**config.mk**
```make
export PLATFORM = ihp-sg13g2
export DESIGN_NAME = mem_port_arbiter
export DESIGN_NICKNAME = d
export VERILOG_FILES = /design/src/rtl/mem_port_arbiter_pkg.sv /design/src/rtl/mem_port_arbiter_lane.sv /design/src/rtl/mem_port_arbiter.sv
export SDC_FILE = /design/constraint.sdc
export NUM_CORES = 1
export LEC_CHECK = 0
export BUFFER_PORTS_ARGS = -buffer_cell sg13g2_buf_4
export CORE_MARGIN = 17
export CORE_UTILIZATION = 54
export DETAILED_ROUTE_END_ITERATION = 8
export PLACE_DENSITY = 0.9
export SKIP_LAST_GASP = 1
export SYNTH_ARGS = -nofsm -noshare
export SYNTH_HDL_FRONTEND = slang
export SYNTH_SLANG_ARGS = --single-unit
```
**constraint.sdc**
```tcl
create_clock -name clk -period 2.1 [get_ports clk]
set_input_delay 0.315 -clock clk [delete_from_list [all_inputs] [get_ports clk]]
set_output_delay 0.315 -clock clk [all_outputs]
set_load 0.005 [all_outputs]
```
**src/rtl/mem_port_arbiter_pkg.sv**
```systemverilog
// Shared types for the memory port arbiter: access size encoding, arbiter
// state, grant owner, and the misalignment test used when MISALIGN_TRAP_EN
// is defined.
package mem_port_arbiter_pkg;

    typedef enum logic [1:0] {
        BYTE      = 2'b00,
        HALF_WORD = 2'b01,
        WORD      = 2'b10
    } mem_size_t;

    typedef enum logic [1:0] {
        ARB_IDLE = 2'b00,
        ARB_REQ  = 2'b01,
        ARB_RSP  = 2'b10,
        ARB_DONE = 2'b11
    } arb_state_t;

    typedef enum logic {
        GNT_IF = 1'b0,
        GNT_D  = 1'b1
    } arb_grant_t;

    // A halfword must sit on an even address and a word on a multiple of four.
    // Any size other than BYTE/HALF_WORD is handled as a word.
    function automatic logic is_misaligned(input logic [1:0] size, input logic [1:0] addr_lo);
        logic mis;
        case (size)
            BYTE:      mis = 1'b0;
            HALF_WORD: mis = addr_lo[0];
            default:   mis = (addr_lo != 2'b00);
        endcase
        return mis;
    endfunction

endpackage

```
**src/rtl/mem_port_arbiter_lane.sv**
```systemverilog
// mem_lane_align: combinational byte-lane steering for the arbiter.
// Store side turns size/address/data into strobes and lane-replicated data;
// load side picks the addressed lane out of the read word and extends it.
module mem_lane_align
    import mem_port_arbiter_pkg::*;
(
    input  logic [1:0]  size,
    input  logic [1:0]  addr_lo,
    input  logic [31:0] wdata,
    input  logic        zext,
    input  logic [31:0] rdata,
    output logic [3:0]  wstrb,
    output logic [31:0] wdata_rep,
    output logic [31:0] ld_data
);

    logic [7:0]  byte_s;
    logic [15:0] half_s;

    // Store strobes and replicated write data; unknown sizes act as WORD
    always_comb begin
        wstrb     = 4'h0;
        wdata_rep = 32'h0000_0000;
        case (size)
            BYTE: begin
                wstrb     = 4'b0001 << addr_lo;
                wdata_rep = {4{wdata[7:0]}};
            end
            HALF_WORD: begin
                wstrb     = addr_lo[1] ? 4'b1100 : 4'b0011;
                wdata_rep = {2{wdata[15:0]}};
            end
            default: begin
                wstrb     = 4'hF;
                wdata_rep = wdata;
            end
        endcase
    end

    // Select the addressed byte and halfword lanes of the read word
    always_comb begin
        byte_s = 8'h00;
        half_s = 16'h0000;
        case (addr_lo)
            2'd0:    byte_s = rdata[7:0];
            2'd1:    byte_s = rdata[15:8];
            2'd2:    byte_s = rdata[23:16];
            default: byte_s = rdata[31:24];
        endcase
        if (addr_lo[1]) begin
            half_s = rdata[31:16];
        end else begin
            half_s = rdata[15:0];
        end
    end

    // Zero- or sign-extend the selected lane
    always_comb begin
        ld_data = 32'h0000_0000;
        case (size)
            BYTE:      ld_data = zext ? {24'h00_0000, byte_s} : {{24{byte_s[7]}}, byte_s};
            HALF_WORD: ld_data = zext ? {16'h0000, half_s}    : {{16{half_s[15]}}, half_s};
            default:   ld_data = rdata;
        endcase
    end

endmodule

```
**src/rtl/mem_port_arbiter.sv**
```systemverilog
// mem_port_arbiter: shares one single-port memory between instruction fetch
// and the load/store path, one transaction in flight at a time.
// D has priority except when IF has waited through STARVE_MAX D grants.
// Optional feature: define MISALIGN_TRAP_EN to trap misaligned D accesses
// (granted, no memory access, d_misalign reported) instead of ignoring the
// offending low address bits.
module mem_port_arbiter
    import mem_port_arbiter_pkg::*;
#(
    parameter int STARVE_MAX = 4
) (
    input  logic        clk,
    input  logic        rst_n,
    input  logic        if_req_valid,
    input  logic [31:0] if_req_addr,
    output logic        if_req_ready,
    output logic        if_rsp_valid,
    output logic [31:0] if_rsp_data,
    input  logic        d_req_valid,
    input  logic        d_req_write,
    input  logic [1:0]  d_req_size,
    input  logic        d_req_zext,
    input  logic [31:0] d_req_addr,
    input  logic [31:0] d_req_wdata,
    output logic        d_req_ready,
    output logic        d_rsp_valid,
    output logic [31:0] d_rsp_data,
    output logic        d_misalign,
    output logic        mem_req_valid,
    input  logic        mem_req_ready,
    output logic        mem_req_write,
    output logic [31:0] mem_req_addr,
    output logic [3:0]  mem_req_wstrb,
    output logic [31:0] mem_req_wdata,
    input  logic        mem_rsp_valid,
    input  logic [31:0] mem_rsp_rdata
);

    localparam int              CNT_W      = $clog2(STARVE_MAX + 1);
    localparam logic [CNT_W-1:0] STARVE_LIM = CNT_W'(STARVE_MAX);

    arb_state_t       state_q, state_d;
    arb_grant_t       gnt_q, gnt_d;
    logic             write_q, write_d;
    logic [1:0]       size_q, size_d;
    logic             zext_q, zext_d;
    logic [1:0]       addr_lo_q, addr_lo_d;
    logic [CNT_W-1:0] starve_q, starve_d;
    logic             mem_req_valid_q, mem_req_valid_d;
    logic             mem_req_write_q, mem_req_write_d;
    logic [31:0]      mem_req_addr_q, mem_req_addr_d;
    logic [3:0]       mem_req_wstrb_q, mem_req_wstrb_d;
    logic [31:0]      mem_req_wdata_q, mem_req_wdata_d;
    logic             if_rsp_valid_q, if_rsp_valid_d;
    logic [31:0]      if_rsp_data_q, if_rsp_data_d;
    logic             d_rsp_valid_q, d_rsp_valid_d;
    logic [31:0]      d_rsp_data_q, d_rsp_data_d;
    logic             d_misalign_q, d_misalign_d;

    logic             win_if_s, win_d_s, trap_s;
    logic [1:0]       al_size_s, al_lo_s;
    logic [3:0]       al_wstrb_s;
    logic [31:0]      al_wdata_s, al_ld_s;
    logic             unused_s;

    // Fetch addresses are word addresses; their low bits carry no meaning
    assign unused_s = ^if_req_addr[1:0];

    // Arbitration in IDLE: D wins unless IF has been starved to the limit
    always_comb begin
        win_d_s  = 1'b0;
        win_if_s = 1'b0;
        if (state_q == ARB_IDLE) begin
            if (d_req_valid && !(if_req_valid && (starve_q == STARVE_LIM))) begin
                win_d_s = 1'b1;
            end else if (if_req_valid) begin
                win_if_s = 1'b1;
            end else begin
                win_d_s  = 1'b0;
                win_if_s = 1'b0;
            end
        end else begin
            win_d_s  = 1'b0;
            win_if_s = 1'b0;
        end
    end

    assign if_req_ready = win_if_s;
    assign d_req_ready  = win_d_s;

`ifdef MISALIGN_TRAP_EN
    assign trap_s = win_d_s && is_misaligned(d_req_size, d_req_addr[1:0]);
`else
    assign trap_s = 1'b0;
`endif

    // The lane aligner sees the live request at grant time and the captured
    // request afterwards, when only its load-extract half matters
    assign al_size_s = (state_q == ARB_IDLE) ? d_req_size       : size_q;
    assign al_lo_s   = (state_q == ARB_IDLE) ? d_req_addr[1:0]  : addr_lo_q;

    mem_lane_align u_lane (
        .size      (al_size_s),
        .addr_lo   (al_lo_s),
        .wdata     (d_req_wdata),
        .zext      (zext_q),
        .rdata     (mem_rsp_rdata),
        .wstrb     (al_wstrb_s),
        .wdata_rep (al_wdata_s),
        .ld_data   (al_ld_s)
    );

    // Starvation counter: counts D grants that bypass a waiting IF
    always_comb begin
        starve_d = starve_q;
        if (win_if_s) begin
            starve_d = '0;
        end else if (win_d_s && if_req_valid) begin
            if (starve_q != STARVE_LIM) begin
                starve_d = starve_q + CNT_W'(1);
            end else begin
                starve_d = starve_q;
            end
        end else if ((state_q == ARB_IDLE) && !if_req_valid) begin
            starve_d = '0;
        end else begin
            starve_d = starve_q;
        end
    end

    // Transaction FSM with request capture and response pulse generation
    always_comb begin
        state_d         = state_q;
        gnt_d           = gnt_q;
        write_d         = write_q;
        size_d          = size_q;
        zext_d          = zext_q;
        addr_lo_d       = addr_lo_q;
        mem_req_valid_d = mem_req_valid_q;
        mem_req_write_d = mem_req_write_q;
        mem_req_addr_d  = mem_req_addr_q;
        mem_req_wstrb_d = mem_req_wstrb_q;
        mem_req_wdata_d = mem_req_wdata_q;
        if_rsp_valid_d  = 1'b0;
        if_rsp_data_d   = if_rsp_data_q;
        d_rsp_valid_d   = 1'b0;
        d_rsp_data_d    = d_rsp_data_q;
        d_misalign_d    = 1'b0;
        case (state_q)
            ARB_IDLE: begin
                if (win_d_s) begin
                    gnt_d     = GNT_D;
                    write_d   = d_req_write;
                    size_d    = d_req_size;
                    zext_d    = d_req_zext;
                    addr_lo_d = d_req_addr[1:0];
                    if (trap_s) begin
                        state_d       = ARB_DONE;
                        d_rsp_valid_d = 1'b1;
                        d_misalign_d  = 1'b1;
                        d_rsp_data_d  = 32'h0000_0000;
                    end else begin
                        state_d         = ARB_REQ;
                        mem_req_valid_d = 1'b1;
                        mem_req_write_d = d_req_write;
                        mem_req_addr_d  = {d_req_addr[31:2], 2'b00};
                        mem_req_wstrb_d = d_req_write ? al_wstrb_s : 4'h0;
                        mem_req_wdata_d = d_req_write ? al_wdata_s : 32'h0000_0000;
                    end
                end else if (win_if_s) begin
                    gnt_d           = GNT_IF;
                    write_d         = 1'b0;
                    state_d         = ARB_REQ;
                    mem_req_valid_d = 1'b1;
                    mem_req_write_d = 1'b0;
                    mem_req_addr_d  = {if_req_addr[31:2], 2'b00};
                    mem_req_wstrb_d = 4'h0;
                    mem_req_wdata_d = 32'h0000_0000;
                end else begin
                    state_d = ARB_IDLE;
                end
            end
            ARB_REQ: begin
                if (mem_req_ready) begin
                    state_d         = ARB_RSP;
                    mem_req_valid_d = 1'b0;
                end else begin
                    state_d = ARB_REQ;
                end
            end
            ARB_RSP: begin
                if (mem_rsp_valid) begin
                    state_d = ARB_DONE;
                    if (gnt_q == GNT_IF) begin
                        if_rsp_valid_d = 1'b1;
                        if_rsp_data_d  = mem_rsp_rdata;
                    end else begin
                        d_rsp_valid_d = 1'b1;
                        d_rsp_data_d  = write_q ? 32'h0000_0000 : al_ld_s;
                    end
                end else begin
                    state_d = ARB_RSP;
                end
            end
            ARB_DONE: state_d = ARB_IDLE;
            default:  state_d = ARB_IDLE;
        endcase
    end

    // State and output registers; reset drops any transaction in flight
    always_ff @(posedge clk or negedge rst_n) begin
        if (!rst_n) begin
            state_q         <= ARB_IDLE;
            gnt_q           <= GNT_IF;
            write_q         <= 1'b0;
            size_q          <= 2'b00;
            zext_q          <= 1'b0;
            addr_lo_q       <= 2'b00;
            starve_q        <= '0;
            mem_req_valid_q <= 1'b0;
            mem_req_write_q <= 1'b0;
            mem_req_addr_q  <= 32'h0000_0000;
            mem_req_wstrb_q <= 4'h0;
            mem_req_wdata_q <= 32'h0000_0000;
            if_rsp_valid_q  <= 1'b0;
            if_rsp_data_q   <= 32'h0000_0000;
            d_rsp_valid_q   <= 1'b0;
            d_rsp_data_q    <= 32'h0000_0000;
            d_misalign_q    <= 1'b0;
        end else begin
            state_q         <= state_d;
            gnt_q           <= gnt_d;
            write_q         <= write_d;
            size_q          <= size_d;
            zext_q          <= zext_d;
            addr_lo_q       <= addr_lo_d;
            starve_q        <= starve_d;
            mem_req_valid_q <= mem_req_valid_d;
            mem_req_write_q <= mem_req_write_d;
            mem_req_addr_q  <= mem_req_addr_d;
            mem_req_wstrb_q <= mem_req_wstrb_d;
            mem_req_wdata_q <= mem_req_wdata_d;
            if_rsp_valid_q  <= if_rsp_valid_d;
            if_rsp_data_q   <= if_rsp_data_d;
            d_rsp_valid_q   <= d_rsp_valid_d;
            d_rsp_data_q    <= d_rsp_data_d;
            d_misalign_q    <= d_misalign_d;
        end
    end

    assign mem_req_valid = mem_req_valid_q;
    assign mem_req_write = mem_req_write_q;
    assign mem_req_addr  = mem_req_addr_q;
    assign mem_req_wstrb = mem_req_wstrb_q;
    assign mem_req_wdata = mem_req_wdata_q;
    assign if_rsp_valid  = if_rsp_valid_q;
    assign if_rsp_data   = if_rsp_data_q;
    assign d_rsp_valid   = d_rsp_valid_q;
    assign d_rsp_data    = d_rsp_data_q;
    assign d_misalign    = d_misalign_q;

endmodule
```
==> results_dict.tcl, run 1 <==
set metrics [dict create \
    status "complete, but fails checks" \
    violations "max-fanout violations" \
    wire_per_inst_um 35.4 \
    drt-total-wl_um 34700 \
    grt_pass1_vias 6509 \
    synthFlopType "dfrbpq_1" \
    muxShareOfSynthArea_pct 12.8 \
    cts_resized 0 \
    drive_gt1_share_pct 34.7 \
    drc_errors 0 \
    grt_use_total_pct 13.4 \
    grt_pass1_wl_um 51200 \
    post-cts-setup-buffer-count 0 \
    post-route-min-period_ns 1.69 \
    drtIter0Drc 436 \
    fin_util_pct 80.8 \
    power_frac_comb_pct 29.9 \
    max_freq_mhz 591 \
    syn_inst 614 \
    place_congestion 0.608 \
    highest_layer "Metal4" \
    rr_worst_depth 8 \
    hpwlAfterDp_um 27000 \
    slew_headroom_pct 78.6 \
    antenna_found_initial 0 \
    ff2ff_setup_slack_ns 0.41 \
    clock_skew_ns 0.00660 \
    grt_max_degree 17 \
    holdPathStages 3 \
    wl_metal4_um 1190 \
    holdPathEnd "addr_lo_q[0]$_DFFE_PN0P_" \
    start_util_pct 55.4 \
    tapCellCount 0 \
    die_y_um 185 \
    cts_tree "done" \
    metal3_length_um 14900 \
    power_leakage_nw 475 \
    p_sw_mw 3.21 \
    setup_viol 0 \
    syn-cell-area_um2 12300 \
    start_kind "register" \
    die-area_um2 34200 \
    core_um2 22200 \
    clock-sinks 145 \
    synthSimpleGateAreaFrac_pct 10.1 \
    via_count 6254 \
    cts_root_buf "buf_8" \
    power_frac_clock_pct 24.8 \
    insertion_delay_ns 0.37 \
    synth_compound_area_share_pct 13.7 \
    critPathRequiredTime_ns 2.33 \
    ys_seq_area_share_pct 57.7 \
    grt_overflow_total 0 \
    nets 1105 \
    port_buffers 271 \
    cp.arrival_ns 1.93 \
    yosys.area_share.xor_xnor_pct 0 \
    min_from "d_req_addr[0]" \
    fin_crit_sh_pct 80.5 \
    cp-end-kind "register" \
    ys_ff_latch 145 \
    min-delay-path-class "input port to register" \
    postRouteAntennaNets 0 \
    synth_comb_area_leader "compound AO/OA/AOI/OAI gates" \
    drv_fanout 1 \
    reg2reg_to "d_rsp_data[31]$_DFFE_PN0P_" \
    rsz0062_at_grt "no" \
    wl_metal2_um 18600 \
    num_antenna_cells 0 \
    p_per_area_nw_per_um2 733 \
    ir_drop_uv 9570 \
    cts_buffers 49 \
    syn_to_final_growth_pct 45.7 \
    p_seq_share_pct 45.3 \
    timing.rr.start "state_q[1]$_DFF_PN0_" \
    path_clk_slew_ns 0.03 \
    yosys_warnings 1 \
    slew_viol_final 0 \
    via_per_inst 6.38 \
    p_int_mw 9.95 \
    num_rows 39 \
    drt_pre_antenna_iters 4 \
    die_x_um 185 \
    yosys.cell_types.count 30 \
    postCtsHoldBufs 0 \
    tightestPinTransition_ns 0.537 \
    crit_type "register to register" \
    switching_share_pct 24.4 \
    syn_avg_cell_area_um2 20.1 \
    ctsLongestPathBuffers 3 \
    final.setup.tns_ns 0 \
    htree_levels 5 \
    ios 277 \
    hold_viol 0 \
    crit_fanout 8 \
    max_cap_violations 0 \
]
## cells in the final DEF, fill, tap and decap left out
cell type | synthesis | layout
buf_8 | 2 | 33
and3_1 | 9 | 9
nor2b_1 | 3 | 3
nand2b_1 | 1 | 1
and2_1 | 15 | 15
mux4_1 | 1 | 1
nand3b_1 | 3 | 3
or3_1 | 1 | 1
a221oi_1 | 18 | 18
or2_1 | 3 | 3
inv_1 | 35 | 50
nor3_1 | 4 | 4
a21oi_1 | 28 | 28
o21ai_1 | 19 | 19
a21o_1 | 31 | 31
dfrbpq_1 | 145 | 145
mux2_1 | 84 | 84
buf_16 | 1 | 16
nand3_1 | 18 | 18
mux2_2 | 1 | 1
nor2_2 | 4 | 4
tielo | 1 | 3
nand2_1 | 63 | 63
nor4_1 | 1 | 1
nand2_2 | 11 | 11
nor2_1 | 6 | 6
buf_1 | 36 | 78
a22oi_1 | 56 | 56
buf_2 | 10 | 4
buf_4 | 4 | 271
## flip-flops by register name (all words and copies together), names as in the netlist, 2 cells and up
name and flops:
mem_req_wdata 32, state_q 2, mem_req_addr 30, if_rsp_data 32, addr_lo_q 2, starve_q 3, size_q 2, mem_req_wstrb 4
d_rsp_data 32
## power by group through the flow
stage / clock (mW) / combinational, mW / sequential [mW]
floorplan: 0 / 1.86 / 5.81
global placement: 0 / 3.72 / 5.90
detailed placement: 0 / 3.87 / 5.96
CTS: 3.27 / 3.94 / 5.95
global route: 3.41 / 4.23 / 6.04
finish: 3.27 / 3.93 / 5.96
## worst max-delay path, stage by stage, from the launching register on
cell and delay [ns]:
dfrbpq_1 0.22, nor2_2 0.21, mux2_1 0.24, buf_1 0.17, mux2_1 0.19, a22oi_1 0.08
or3_1 0.13, buf_1 0.22, nand2_1 0.09
## Yosys cell counts, types with 2 or more instances
library cell	n	area share (%)
nor2b_1	3	0.22
a221oi_1	18	2.1
buf_8	2	0.38
nand2_1	63	3.7
dfrbpq_1	145	58
buf_4	4	0.47
a21oi_1	28	2.1
nand2_2	11	0.97
nor2_1	6	0.35
inv_1	35	1.5
or2_1	3	0.22
and3_1	9	0.93
nor3_1	4	0.29
mux2_1	84	12
nand3_1	18	1.3
nor2_2	4	0.35
a21o_1	31	3.2
a22oi_1	56	4.9
o21ai_1	19	1.4
buf_2	10	0.74
nand3b_1	3	0.31
and2_1	15	1.1
buf_1	36	2.1
## worst max-delay path by stage
stage	from	end	slack, ns	cells past startpoint
5_1_grt	state_q[1]$_DFF_PN0_	d_rsp_data[30]$_DFFE_PN0P_	0.29	8
3_5_place_dp	state_q[1]$_DFF_PN0_	d_rsp_data[31]$_DFFE_PN0P_	0.43	8
3_3_place_gp	state_q[1]$_DFF_PN0_	d_rsp_data[31]$_DFFE_PN0P_	0.52	8
4_1_cts	state_q[1]$_DFF_PN0_	d_rsp_data[31]$_DFFE_PN0P_	0.41	8
2_1_floorplan	state_q[1]$_DFF_PN0_	d_rsp_data[21]$_DFFE_PN0P_	0.73	9
6_report	state_q[1]$_DFF_PN0_	d_rsp_data[31]$_DFFE_PN0P_	0.41	8
## area by class of cell
| type | instances | area [um^2] |
|---|---|---|
| Multi-Input combinational cell | 380 | 4510 |
| Clock buffer | 49 | 1500 |
| Fill cell | 711 | 4270 |
| Inverter | 35 | 191 |
| Sequential cell | 145 | 7100 |
| Timing Repair Buffer | 353 | 4540 |
| Tie cell | 3 | 21.8 |
| Clock inverter | 15 | 81.6 |
## kinds of logic (layout without fill, tap and decap cells)
family	Yosys count	count (layout)
compound gates	152	152
flops	145	145
other cells	1	3
mux	86	86
buf+inv	88	452
simple gates	142	142
## metrics by stage
stage / hold WS (ns) / setup slack (ns) / std cells / total power, mW / area (um^2)
floorplan: 0.270 / 0.732 / 616 / 7.67 / 12300
finish: 0.128 / 0.409 / 980 / 13.2 / 17900
detailed placement: 0.288 / 0.432 / 916 / 9.82 / 16400
global route: 0.107 / 0.290 / 980 / 13.7 / 17900
global placement: 0.275 / 0.522 / 916 / 9.62 / 16400
CTS: 0.119 / 0.412 / 980 / 13.2 / 17900
## routing by layer
metal / global-route usage, % / vias to the layer above
Metal4: 0.0914 / 0
Metal5: 0 / -
Metal2: 35.0 / 3012
Metal1: - / 3015
Metal3: 20.0 / 227
Power figures use the tool's default switching activity.
==> inputs of run 2 (changes only) <==
--- a/config.mk
+++ b/config.mk
@@ -7,9 +7,9 @@
 export LEC_CHECK = 0
 export BUFFER_PORTS_ARGS = -buffer_cell sg13g2_buf_4
 export CORE_MARGIN = 17
-export CORE_UTILIZATION = 54
+export CORE_UTILIZATION = 46
 export DETAILED_ROUTE_END_ITERATION = 8
-export PLACE_DENSITY = 0.9
+export PLACE_DENSITY = 0.82
 export SKIP_LAST_GASP = 1
 export SYNTH_ARGS = -nofsm -noshare
 export SYNTH_HDL_FRONTEND = slang
==> constraint.sdc (replaced) <==
create_clock -name clk -period 1.4 [get_ports clk]
set_input_delay 0.21 -clock clk [delete_from_list [all_inputs] [get_ports clk]]
set_output_delay 0.21 -clock clk [all_outputs]
set_load 0.005 [all_outputs]
==> run 2 against run 1 <==
Against the previous run:
- the run still ends with max-fanout violations unresolved
- total power rose by 51%
- hold slack worse by 0.10 ns
- highest routed layer unchanged
- critical path depth fell by 2
==> results_dict.tcl, run 2 (same netlist as run 1, synthesis figures left out) <==
set metrics [dict create \
    status "complete, but fails checks" \
    violations "max-fanout violations" \
    critPathRequiredTime_ns 1.19 \
    drv_fanout 1 \
    postRouteAntennaNets 0 \
    post-place-ws_ns 0.0237 \
    core_um2 25900 \
    cts_buffers 49 \
    via_per_inst 5.90 \
    grt_pass1_wl_um 48000 \
    nets 1154 \
    place_congestion 0.605 \
    tapCellCount 0 \
    via_count 6074 \
    clock-sinks 145 \
    crit_slowest_cell "dfrbpq_2" \
    hold_viol 0 \
    drt_pre_antenna_iters 4 \
    max_freq_mhz 736 \
    drt-total-wl_um 33500 \
    clock_skew_ns 0.00988 \
    min-delay-path-class "input port to register" \
    ctsLongestPathBuffers 3 \
    die_y_um 198 \
    max_stage_delay_ns 0.21 \
    syn_to_final_growth_pct 51.5 \
    num_rows 42 \
    design_area_um2 18700 \
    max_cap_violations 0 \
    ff2ff_setup_slack_ns 0.06 \
    cts_tree "done" \
    crit_type "register to primary output" \
    hpwlAfterDp_um 25800 \
    path_clk_slew_ns 0.03 \
    power_leakage_nw 653 \
    drtIter0Drc 305 \
    grt_overflow_total 0 \
    slew_headroom_pct 88.9 \
    start_util_pct 47.5 \
    p_per_area_nw_per_um2 1070 \
    rsz0062_at_grt "yes" \
    num_antenna_cells 0 \
    slew_viol_final 0 \
    crit_fanout 7 \
    worstPathCellList "or2_1, buf_2, nor2_2, buf_8, buf_8, buf_4" \
    final_cells 1029 \
    fin_crit_sh_pct 97.1 \
    layout_common_cells "273 x buf_4, 141 x dfrbpq_1, 83 x buf_1, 82 x mux2_1, 62 x nand2_1" \
    htree_levels 5 \
    placed_cells_incl_taps 927 \
    grt_use_total_pct 11.0 \
    start_kind "register" \
    cts_root_buf "buf_8" \
    grt_pass1_vias 6339 \
    crit_top_cell "buf_8" \
    insertion_delay_ns 0.37 \
    wire_per_inst_um 32.6 \
    dpl_cell_area_um2 16500 \
    tightestPinTransition_ns 0.278 \
    die_x_um 198 \
    die-area_um2 39100 \
    grt_max_degree 17 \
    layout_commonest_cell "buf_4" \
    critPathTopFamily "buffers and inverters" \
    drive_gt1_share_pct 36.1 \
    cp.arrival_ns 1.15 \
    setup_viol 0 \
    port_buffers 271 \
    antenna_found_initial 0 \
    ios 277 \
    path_buf_inv 4 \
    post-route-min-period_ns 1.36 \
    setup_slack_ns 0.0406 \
    ir_drop_uv 20600 \
    drc_errors 0 \
    cp-end-kind "primary output" \
]
run 2: cell count changes in the layout (fill, tap and decap cells not counted), moves of 4 or more:
cell,previous run,this run
buf_8,33,39
dfrbpq_2,0,4
buf_1,78,83
buf_2,4,18
dfrbpq_1,145,141
dlygate4sd3_1,0,22
run 2: tightest hold or removal path, stage by stage:
cell and delay [ns]:
buf_4 0.06, nand2_1 0.04, o21ai_1 0.04
run 2: area by class of cell:
| cell class | count | area [um^2] |
|---|---|---|
| Fill cell | 1065 | 7250 |
| Clock inverter | 15 | 81.6 |
| Tie cell | 3 | 21.8 |
| Timing Repair Buffer | 402 | 5230 |
| Inverter | 35 | 191 |
| Multi-Input combinational cell | 380 | 4520 |
| Clock buffer | 49 | 1500 |
| Sequential cell | 145 | 7110 |
run 2: per-stage QoR:
step | utilization [%] | TNS, ns | total power [mW] | hold WS, ns
finish | 72.0 | 0 | 19.9 | 0.0250
global route | 72.0 | -0.0105 | 20.8 | 0.00463
CTS | 70.3 | -0.130 | 19.8 | 0.000583
detailed placement | 63.8 | 0 | 14.8 | 0.281
global placement | 63.8 | 0 | 14.6 | 0.275
floorplan | - | 0 | 11.5 | 0.270
run 2: repair_timing:
action | CTS | global route
gates resized for setup | 9 | 10
hold endpoints to repair | 2 | 20
endpoints found under the setup margin | 2 | 49
pin swaps | 2 | 5
hold buffers | 2 | 20
setup buffers | 5 | 12
run 2: power by group:
part / switching (mW) / internal (mW)
logic: 2.51 / 3.60
registers: 0.730 / 8.15
clock network: 1.50 / 3.42
total: 4.74 / 15.2
run 2: final timing paths:
check                                           from                           end  cells past startpoint
min in group asynchronous                      rst_n    d_rsp_data[11]$_DFFE_PN0P_                      1
max                             state_q[0]$_DFF_PN0_                   d_req_ready                      6
min reg2reg                d_rsp_data[7]$_DFFE_PN0P_     d_rsp_data[7]$_DFFE_PN0P_                      2
max reg2reg                     state_q[0]$_DFF_PN0_    d_rsp_data[27]$_DFFE_PN0P_                      7
max in group asynchronous                      rst_n  mem_req_addr[11]$_DFFE_PN0P_                      3
min                                    mem_req_ready          state_q[1]$_DFF_PN0_                      3
run 2: layer usage:
| layer | track usage (%) | vias up | wire length, um |
|---|---|---|---|
| Metal3 | 19.0 | 128 | 15900 |
| Metal1 | - | 3118 | - |
| Metal4 | 0 | 0 | 652 |
| Metal2 | 25.6 | 2828 | 17000 |
| Metal5 | 0 | - | 0 |
==> inputs of run 3 (changes only) <==
--- a/config.mk
+++ b/config.mk
@@ -10,6 +10,7 @@
 export CORE_UTILIZATION = 46
 export DETAILED_ROUTE_END_ITERATION = 8
 export PLACE_DENSITY = 0.82
+export SETUP_SLACK_MARGIN = 0.4
 export SKIP_LAST_GASP = 1
 export SYNTH_ARGS = -nofsm -noshare
 export SYNTH_HDL_FRONTEND = slang
==> run 3 against run 2 <==
Against the previous run:
- critical path type unchanged
- critical endpoint is now if_req_ready
- the flow still finishes with violations (max-fanout violations)
- via count rose by 3.5%
- routed wire length increased by 2.0%
- utilization is 3.4 points higher
- critical path depth unchanged
- count of clock-buffer cells in the layout did not move
- final area is 4.8% higher
- total power increased by 5.0%
- fmax is 2.4% higher
- clock skew is 0.0050 ns lower
- worst setup slack better by 0.032 ns
==> results_dict.tcl, run 3 (same netlist as run 1, synthesis figures left out) <==
set metrics [dict create \
    status "complete, but fails checks" \
    violations "max-fanout violations" \
    start_util_pct 47.5 \
    metal3_length_um 15500 \
    via_count 6289 \
    cp.depth 6 \
    layout_common_cells "276 x buf_4, 140 x dfrbpq_1, 82 x buf_1, 81 x mux2_1, 64 x buf_8" \
    grt_pass1_wl_um 49400 \
    reg2reg_to "d_rsp_data[23]$_DFFE_PN0P_" \
    drive_gt1_share_pct 41.7 \
    antenna_found_initial 0 \
    worstPathCellList "nor2_2, buf_2, buf_8, nand2_2, nor2_2, buf_4" \
    critPathRequiredTime_ns 1.19 \
    crit_start "state_q[1]$_DFF_PN0_" \
    tightestPinTransition_ns 0.284 \
    hpwlAfterDp_um 25600 \
    slew_headroom_pct 88.7 \
    wire_per_inst_um 32.3 \
    path_clk_slew_ns 0.03 \
    setup_viol 0 \
    post-route-min-period_ns 1.33 \
    p_per_area_nw_per_um2 1070 \
    cts_root_buf "buf_8" \
    rr_worst_depth 7 \
    num_rows 42 \
    max_cap_violations 0 \
    clock-sinks 145 \
    die_y_um 198 \
    timing.rr.start "state_q[1]$_DFF_PN0_" \
    post-place-ws_ns 0.0214 \
    start_kind "register" \
    syn_to_final_growth_pct 58.8 \
    place_congestion 0.617 \
    die-area_um2 39100 \
    crit_slowest_cell "dfrbpq_2" \
    final.setup.tns_ns 0 \
    crit_top_cell "nor2_2" \
    insertion_delay_ns 0.37 \
    wl_metal2_um 17800 \
    power_leakage_nw 621 \
    path_buf_inv 3 \
    port_buffers 271 \
    placed_cells_incl_taps 937 \
    highest_layer "Metal4" \
    cts_tree "done" \
    via_per_inst 5.94 \
    nets 1184 \
    drtIter0Drc 394 \
    layout_commonest_cell "buf_4" \
    setup_slack_ns 0.0722 \
    min-delay-path-class "input port to register" \
    ff2ff_setup_slack_ns 0.08 \
    crit_type "register to primary output" \
    ios 277 \
    clock_skew_ns 0.00486 \
    critPathTopFamily "buffers and inverters" \
    num_antenna_cells 0 \
    postRouteAntennaNets 0 \
    grt_overflow_total 0 \
    crit_end "if_req_ready" \
    grt_use_total_pct 11.2 \
    drv_fanout 1 \
    crit_fanout 4 \
    ir_drop_uv 18700 \
    slew_viol_final 0 \
    tapCellCount 0 \
    max_freq_mhz 753 \
    wl_metal4_um 932 \
    final_cells 1059 \
    htree_levels 5 \
    cts_buffers 49 \
    rsz0062_at_grt "yes" \
    core_um2 25900 \
    fin_crit_sh_pct 94.8 \
    grt_pass1_vias 6506 \
    hold_viol 0 \
    grt_max_degree 17 \
    drc_errors 0 \
    cp-end-kind "primary output" \
    nFillCells 1015 \
    ctsLongestPathBuffers 3 \
    cp.arrival_ns 1.12 \
    drt_pre_antenna_iters 4 \
    max_stage_delay_ns 0.20 \
    die_x_um 198 \
    drt-total-wl_um 34200 \
]
-- run 3: where the power goes --
group | switching [mW] | internal, mW | total, mW
clock | 1.47 | 3.42 | 4.89
sequential | 0.722 | 8.16 | 8.88
combinational | 2.73 | 4.40 | 7.13
-- run 3: worst reg2reg max path, stage by stage (launching register included) --
cell and delay [ns]:
dfrbpq_2 0.20, nor2_2 0.12, mux2_2 0.22, mux4_1 0.22
a22oi_1 0.07, or3_1 0.20, buf_4 0.13, nand2_2 0.03
-- run 3: stage by stage --
| stage | hold slack, ns | power, mW | instance area, um^2 | utilization, % |
|---|---|---|---|---|
| 2_1_floorplan | 0.270 | 11.9 | 12700 | - |
| 3_3_place_gp | 0.276 | 14.6 | 16600 | 64.1 |
| 3_5_place_dp | 0.280 | 14.8 | 16600 | 64.1 |
| 4_1_cts | 0.00739 | 20.4 | 18900 | 73.1 |
| 5_1_grt | 0.00533 | 21.8 | 19600 | 75.5 |
| 6_report | 0.0292 | 20.9 | 19600 | 75.5 |
-- run 3: cell type report --
class	count	area, um^2	area share (%)
Sequential cell	145	7110	36.4
Multi-Input combinational cell	380	4580	23.4
Inverter	35	192	0.984
Clock inverter	15	81.6	0.418
Timing Repair Buffer	432	6060	31.0
Clock buffer	49	1500	7.69
Tie cell	3	21.8	0.111
-- run 3: worst min-delay path by stage --
stage | startpoint | endpoint | cells past startpoint
6_report | d_req_valid | starve_q[1]$_DFFE_PN0P_ | 3
3_5_place_dp | mem_req_wdata[31]$_DFFE_PN0P_ | mem_req_wdata[31]$_DFFE_PN0P_ | 2
5_1_grt | d_req_addr[11] | mem_req_addr[11]$_DFFE_PN0P_ | 2
3_3_place_gp | mem_req_wdata[31]$_DFFE_PN0P_ | mem_req_wdata[31]$_DFFE_PN0P_ | 2
2_1_floorplan | d_rsp_data[5]$_DFFE_PN0P_ | d_rsp_data[5]$_DFFE_PN0P_ | 2
4_1_cts | d_req_addr[0] | addr_lo_q[0]$_DFFE_PN0P_ | 3
-- run 3: layer usage --
layer   global-route usage, %  vias up
Metal1                      -     3171
Metal2                   27.3     2946
Metal3                   18.4      172
Metal4                  0.102        0
Metal5                      0        -
-- run 3: what timing repair did --
item,4_1_cts,5_1_grt
resized for setup,85,45
pin swaps,23,22
setup buffers,36,21
hold endpoints to repair,0,1
endpoints found under the setup margin,140,143
hold buffers,0,1
